===== src/rtl/dsp_capture_monitor.sv =====
// Capture monitor beside the DSP: snapshots the stereo DAC output and packed voice
// state on each rising edge of idle into a first-word fall-through FIFO.
module dsp_capture_monitor #(
  parameter int SAMPLE_W   = 16,
  parameter int NUM_VOICES = 8,
  parameter int STATE_W    = 4,
  parameter int DEPTH      = 64
) (
  input  logic                                          clock,
  input  logic                                          reset,
  input  logic                                          idle,
  input  logic signed [SAMPLE_W-1:0]                    dac_out_l,
  input  logic signed [SAMPLE_W-1:0]                    dac_out_r,
  input  logic [NUM_VOICES*STATE_W-1:0]                 voice_states,
  input  logic [1:0]                                    mode,
  input  logic                                          arm,
  input  logic                                          disarm,
  input  logic                                          rd_en,
  output logic                                          rd_valid,
  output logic [2*SAMPLE_W+NUM_VOICES*STATE_W-1:0]      rd_data,
  output logic [$clog2(DEPTH+1)-1:0]                    count,
  output logic                                          overflow,
  output logic                                          triggered,
  output logic                                          done
);

  localparam int DW = 2*SAMPLE_W + NUM_VOICES*STATE_W;
  localparam int CW = $clog2(DEPTH+1);
  localparam int PW = $clog2(DEPTH);
  localparam logic [CW-1:0] FULL_CNT = CW'(DEPTH);

  typedef enum logic [1:0] {OFF, WAIT_TRIG, CAPTURE, DONE} state_t;

  state_t          state_reg;
  logic            oneshot_reg;
  logic            idle_q;
  logic [PW-1:0]   wr_ptr_reg;
  logic [PW-1:0]   rd_ptr_reg;
  logic [CW-1:0]   count_reg;
  logic [CW-1:0]   count_next;
  logic            overflow_reg;
  logic            triggered_reg;
  logic            done_reg;
  logic [DW-1:0]   mem [DEPTH];

  logic cap_event;
  logic push_req;
  logic trig_hit;
  logic full;
  logic pop;
  logic push;
  logic drop;

  assign cap_event = idle & ~idle_q;
  assign full      = (count_reg == FULL_CNT);
  // arm flushes the FIFO in the same cycle, so any pop request is moot then
  assign pop       = rd_en && (count_reg != '0) && !arm;
  assign push      = push_req && (!full || pop);
  assign drop      = push_req && full && !pop;

  always_comb begin
    push_req = 1'b0;
    trig_hit = 1'b0;
    if (cap_event && !arm && !disarm) begin
      case (state_reg)
        WAIT_TRIG: begin
          if (dac_out_l != '0 || dac_out_r != '0) begin
            push_req = 1'b1;
            trig_hit = 1'b1;
          end
        end
        CAPTURE: push_req = 1'b1;
        default: ;
      endcase
    end
  end

  always_comb begin
    count_next = count_reg;
    if (push && !pop)
      count_next = count_reg + 1'b1;
    else if (!push && pop)
      count_next = count_reg - 1'b1;
  end

  always_ff @(posedge clock or posedge reset) begin
    if (reset) begin
      state_reg     <= OFF;
      oneshot_reg   <= 1'b0;
      idle_q        <= 1'b1;
      wr_ptr_reg    <= '0;
      rd_ptr_reg    <= '0;
      count_reg     <= '0;
      overflow_reg  <= 1'b0;
      triggered_reg <= 1'b0;
      done_reg      <= 1'b0;
    end else begin
      idle_q <= idle;
      if (arm) begin
        wr_ptr_reg    <= '0;
        rd_ptr_reg    <= '0;
        count_reg     <= '0;
        overflow_reg  <= 1'b0;
        triggered_reg <= 1'b0;
        done_reg      <= 1'b0;
        oneshot_reg   <= (mode == 2'd1);
        state_reg     <= (mode == 2'd2) ? WAIT_TRIG : CAPTURE;
      end else begin
        if (push) wr_ptr_reg <= wr_ptr_reg + 1'b1;
        if (pop)  rd_ptr_reg <= rd_ptr_reg + 1'b1;
        count_reg <= count_next;
        if (drop) overflow_reg <= 1'b1;
        // the trigger sample itself is the first entry of a one-shot capture
        if (trig_hit) begin
          triggered_reg <= 1'b1;
          oneshot_reg   <= 1'b1;
          state_reg     <= CAPTURE;
        end
        if (disarm) begin
          state_reg <= OFF;
          done_reg  <= 1'b0;
        end else if (state_reg == CAPTURE && oneshot_reg && push && count_next == FULL_CNT) begin
          state_reg <= DONE;
          done_reg  <= 1'b1;
        end
      end
    end
  end

  always_ff @(posedge clock) begin
    if (push)
      mem[wr_ptr_reg] <= {voice_states, dac_out_l, dac_out_r};
  end

  assign rd_valid  = (count_reg != '0);
  assign rd_data   = (count_reg != '0) ? mem[rd_ptr_reg] : '0;
  assign count     = count_reg;
  assign overflow  = overflow_reg;
  assign triggered = triggered_reg;
  assign done      = done_reg;

endmodule


===== config.mk =====
export PLATFORM = asap7
export DESIGN_NAME = dsp_capture_monitor
export DESIGN_NICKNAME = d
export VERILOG_FILES = /design/src/rtl/dsp_capture_monitor.sv
export SDC_FILE = /design/constraint.sdc
export NUM_CORES = 2
export LEC_CHECK = 0
export BUFFER_PORTS_ARGS = -buffer_cell BUFx2_ASAP7_75t_R
export CAP_MARGIN = 40
export CORE_ASPECT_RATIO = 1.4
export CORE_MARGIN = 1
export CORE_UTILIZATION = 60
export CORNER = BC
export CTS_CLUSTER_DIAMETER = 5
export CTS_CLUSTER_SIZE = 30
export DETAILED_ROUTE_END_ITERATION = 16
export PLACE_DENSITY = 0.79
export SYNTH_ARGS = -nofsm -noshare
export SYNTH_HDL_FRONTEND = slang
export SYNTH_SLANG_ARGS = --single-unit

===== constraint.sdc =====
# times in ps, capacitances in fF
create_clock -name clock -period 630 [get_ports clock]
set_input_delay 126 -clock clock [delete_from_list [all_inputs] [get_ports clock]]
set_output_delay 126 -clock clock [all_outputs]
set_load 2 [all_outputs]

### Word level (Yosys, flattened, before mapping)

Memories as Yosys holds them, arrays and structs flattened.
Cells that the tools add are included.

* flip-flop bits (word level): 26
* bits of input ports: 72
* memories: 1
* RAM bits: 4096

Memories
* mem: words 64, bits a word 64, read ports 1, clocked after Yosys merged registers in 0, write ports 1, RTL line 44 `logic [DW-1:0] mem [DEPTH];`

* reductions and logical operators: 28
* muxes and demuxes: 28
* $add $sub $neg: 4
* bitwise gates (word level): 2
* equal/unequal tests: 6

Operators by type and width (number)
* $mux W64: 1
* $reduce_bool A16 Y1: 2
* $mux W6: 4
* $mux W7: 3
* $eq A7 B7 Y1 const B: 2
* $mux W1: 14
* $add A6 B1 Y6 const B: 2
* $logic_and A1 B1 Y1: 12
* $mux W2: 5
* $reduce_bool A2 Y1: 4
* $add A7 B1 Y7 const B: 1
* $reduce_bool A7 Y1: 1
* $sub A7 B1 Y7 const B: 1
* $logic_not A1 Y1: 5
* $eq A2 B1 Y1 const B: 2
* $eq A2 B2 Y1 const B: 2
* $reduce_bool A4 Y1: 1
* $reduce_bool A3 Y1: 1
* $logic_or A1 B1 Y1: 2
* $pmux W1 S2: 1
* $and A1 B1 Y1: 1
* $not A1 Y1: 1

### Depth between registers and ports, before layout

* word-level depth: 15
* gate-level depth with buffers: 12
* mapped depth without buffers: 8

### Worst setup path before layout

OpenSTA, ideal clock, no wires.

* path kind: reg-to-output
* from: register rd_ptr_reg[1]
* to: output rd_data[63]
* cell stages (with the launch flop): 12
* buffers on the path: 5
* path slack: 243.8 ps
* data arrival time: 260.2 ps
* cells stage by stage: DFFASRHQNx1 > BUFx2 > BUFx2 > AND2x2 > BUFx2 > BUFx2 > BUFx2 > AO221x1 > OA211x2 > AO21x1 > OA211x2 > NOR3x1

* cells in the longest elaborated chain, start to end: 2

Ends and longest elaborated chain
* start: declaration: RTL line 38 `logic [PW-1:0] rd_ptr_reg;`
* start signal: assignment: RTL line 110 `if (pop) rd_ptr_reg <= rd_ptr_reg + 1'b1;`
* $mem_v2 Z64 W64
* $mux W64: RTL line 136 `assign rd_data = (count_reg != '0) ? mem[rd_ptr_reg] : '0;`
* end: declaration: RTL line 20 `output logic [2*SAMPLE_W+NUM_VOICES*STATE_W-1:0] rd_data,`

Every way passes these cells.

### Worst setup path in the final report

* from: register rd_ptr_reg[2]
* to: output rd_data[44]

Same word-level chain as after synthesis.

==> impl_summary.txt <==
----------------------------------------------------
[Cells and area]
  Number of flip-flops under the largest register name ... 4096
  Design Area, Final ... 2850 um2
  Count of inserted antenna diode cells ... 0
  Sequential standard cell area ... 1200 um2
  Most frequent cells in the layout ... AO21x1 (5577), DFFHQNx1 (4096), NOR2x1 (3507)
  Area overhead of the layout relative to synthesis ... 8.83%
  Leading cell type in the layout, fill and taps excluded ... AO21x1
  Area taken by multi-input logic gates ... 1250 um2
  Net count of the finished layout ... 18900
  Number of inserted filler cells in the final layout ... 20100
  Core occupancy in the finished layout ... 0.654
  Fraction of final layout cells sized beyond drive strength 1 ... 0.179

[GRT]
  First-pass GRT wire length ... 101000 um
  Pin count of the biggest net entering global routing ... 105
  Number of global-route vias before repair ... 160000
  Total track usage ... 0.176
  Total global routing overflow ... 0

[Timing]
  Final number of hold-violating endpoints ... 0
  Final setup violation count ... 11
  Min Clock Period, post-route ... 649 ps
  F_max ... 1.54 GHz
  Worst max-slew margin expressed relative to the limit ... -0.0218
  Period utilisation layout ... 1.03
  RSZ-0062 raised after global routing ... false
  Crit path setup slack, layout ... -18.5 ps
  Worst-case clock skew ... 13.0 ps
  Transition at the pin with the smallest max-transition slack ... 327 ps
  Slew Limit Fails ... 16

[Critical path]
  CP Data Arrival Time ... 523 ps
  Crit-path max cell delay ... 51 ps
  Critical path buffers and inverters ... 3
  Worst Path Max Fanout ... 107
  Critical path class ... reg2out
  Library cell appearing most often on the critical path ... AND3x1
  Critical path capture point type ... primary output
  Slowest-stage cell, CP ... DFFASRHQNx1
  Critical path cell sequence ... BUFx6f -> BUFx12f -> AO21x1 -> AO221x1 -> AND3x1 -> OR3x1 -> AND3x1 -> NOR3x1 -> BUFx2
  Kind of cell adding the most delay to the critical path ... buffers and inverters
  Critical path required time ... 504 ps
  Startpoint type of the worst setup path ... register

[Drt]
  Number of routed nets with antenna violations ... 0
  Remaining routing DRC violations ... 0
  Routed via count ... 186000
  Total Routed Length ... 71400 um
  Length of the first detailed-routing pass in iterations ... 8
  Wire length on M3 ... 35600 um
  DR WL M4 ... 11300 um
  Routed WL per cell ... 3.56 um
  Wire length the detailed router placed on M2 ... 21700 um
  Drt initial violations ... 5618
  Via/cell ratio ... 9.26

[Floorplanning]
  Initial standard-cell utilization of the core ... 0.601
  Rows ... 289
  Horizontal extent of the die ... 57.8 um
  Placeable Area ... 4350 um2
  Die area ... 4630 um2
  I/O pin cnt ... 147
  Height of the chip ... 80.1 um

[Synthesis]
  Distinct cell type count of the synthesized netlist ... 35
  Flip-flop and latch count after synthesis ... 4122
  Synthesized cell area ... 2620 um2
  Sequential area share after synthesis ... 0.460
  Average cell area after synthesis ... 0.134 um2
  Cell types with the largest area share after synthesis ... DFFHQNx1 (46%), AO21x1 (19%), NOR2x1 (12%)
  Area share of the leading cell type in the synthesized netlist ... 0.456
  Share of flip-flops with an asynchronous set or reset ... 0.00631
  Most common flop cell mapped by yosys ... DFFHQNx1
  Mapped Cells ... 19600
  Post-synth top area cell ... DFFHQNx1
  Number of synthesis warnings ... 1

[Clock network]
  Max clock buf depth ... 4
  Post-CTS clock slew at the launch and capture registers of the worst setup and hold paths ... 14 ps
  H-tree level count ... 5
  CTS tree ... built
  Root cell of the clock tree ... BUFx16f
  Total CTS buffers ... 400
  Sink count of the clock tree ... 4122
  Source-to-sink clock delay at the later pin of the worst-skew pair ... 117 ps

[Run status]
  Status ... complete, but fails checks
  Violations in the final reports ... max-slew violations, negative setup slack

[Power and ir drop]
  Power density of the placed cells ... 9780 nW/um2
  Share of total power in sequential cells ... 0.360
  Sw frac ... 0.256
  Switching power summed over all nets ... 0.00713 W
  Proportion of power drawn by combinational gates ... 0.103
  Internal Power ... 0.0207 W
  Portion of total power attributed to the clock network ... 0.538
  Leakage power figure ... 2000 nW
  Largest voltage drop on the vdd net ... 7780 uV

[Placed design]
  Setup slack after placement ... 24.1 ps
  Placed Area ... 2580 um2
  HPWL Detailed ... 41400 um
  Buffers on Ports ... 146
  Gp weighted congestion ... 0.596

[Run]
  Max Cap Viol ... 0

[Min path]
  Worst hold path class ... in2reg

----------------------------------------------------
[worst paths after layout]
path / depth (start not counted) / startpoint / to / slack (ps)
min: 3 / mode[1] / oneshot_reg / 30
min in group asynchronous: 3 / reset / count[2] / 37
max in group asynchronous: 4 / reset / idle_q / 530
min reg2reg: 1 / mem[57][63] / mem[57][63] / 35
max: 9 / rd_ptr_reg[2] / rd_data[44] / -19
max reg2reg: 8 / count[0] / mem[43][26] / 199
[routing by layer]
metal	track usage	share of wire	vias to the layer above
M5	0.0426	0.038	38
M7	0.000177	0.00011	-
M1	-	-	65800
M6	0	0.00053	4
M2	0.389	0.30	102000
M3	0.376	0.50	16300
M4	0.0486	0.16	1605
[cells in the mapped netlist, types with 3 or more instances]
cell type and number:
AOI21x1 5, XNOR2x2 12, AO222x2 8, AND5x2 3, INVx1 34, OR4x1 10, AO221x1 1062, DFFASRHQNx1 26
AND4x1 5, AO32x1 4, AO31x2 10, AND3x1 490, BUFx4f 19, OR3x1 201, OAI21x1 7, AO22x1 17
OA21x2 605, AND2x2 1013, AND5x1 8, DFFHQNx1 4096, AO21x1 5577, OR2x2 13, OA211x2 48, BUFx3 536
NOR3x1 60, OR5x1 9, NAND2x1 624, BUFx2 1573, NOR2x1 3514
[timing repair]
action                     CTS  global route
setup endpoints to repair   64            42
gates resized for setup     46            39
hold endpoints to repair     5             0
cloned                       6             6
hold buffers                 2             0
setup buffers               11            22
pin swaps                    8            13
[cell type report]
cell class,instances,area share
multi-input cells,13300,0.440
flip-flops and latches,4122,0.423
clock buffers,498,0.0689
repair buffers,927,0.0377
clock inverters,257,0.0207
well taps,869,0.00890
inverters,34,0.000625
tie cells,26,0.000399
repair inverters,1,0.0000307
[metrics by stage]
stage / hold slack, ps / TNS, ps / cells / total power (W)
after CTS: 1.22 / -7.11 / 20000 / 0.0277
after global routing: 20.3 / 0 / 20100 / 0.0282
after detailed placement: 34.9 / 0 / 19200 / 0.0131
after floorplan: 33.4 / 0 / 19600 / 0.0123
after global placement: 34.4 / 0 / 19200 / 0.0130
final: 29.6 / -93.1 / 20100 / 0.0279
[cells by family (layout without fill, tap and decap cells)]
family,after synthesis,count (layout),share of synthesized area
compound gates,7347,7347,0.275
other cells,1,26,0.0000167
simple gates,5951,5957,0.201
flops,4122,4122,0.460
buf+inv,2163,1717,0.0632
xor+xnor,12,12,0.000736
[power by group through the flow]
stage | Sequential [W] | Combinational [W] | Clock [W]
finish | 0.0100 | 0.00286 | 0.0150
global route | 0.0100 | 0.00292 | 0.0153
CTS | 0.0100 | 0.00276 | 0.0149
detailed placement | 0.0103 | 0.00271 | 0
global placement | 0.0103 | 0.00267 | 0
floorplan | 0.0103 | 0.00192 | 0
[tightest hold or removal path: stages]
cell     delay (ps)
BUFx2            12
OR3x1            12
NAND2x1           6
Power figures use the tool's default switching activity.
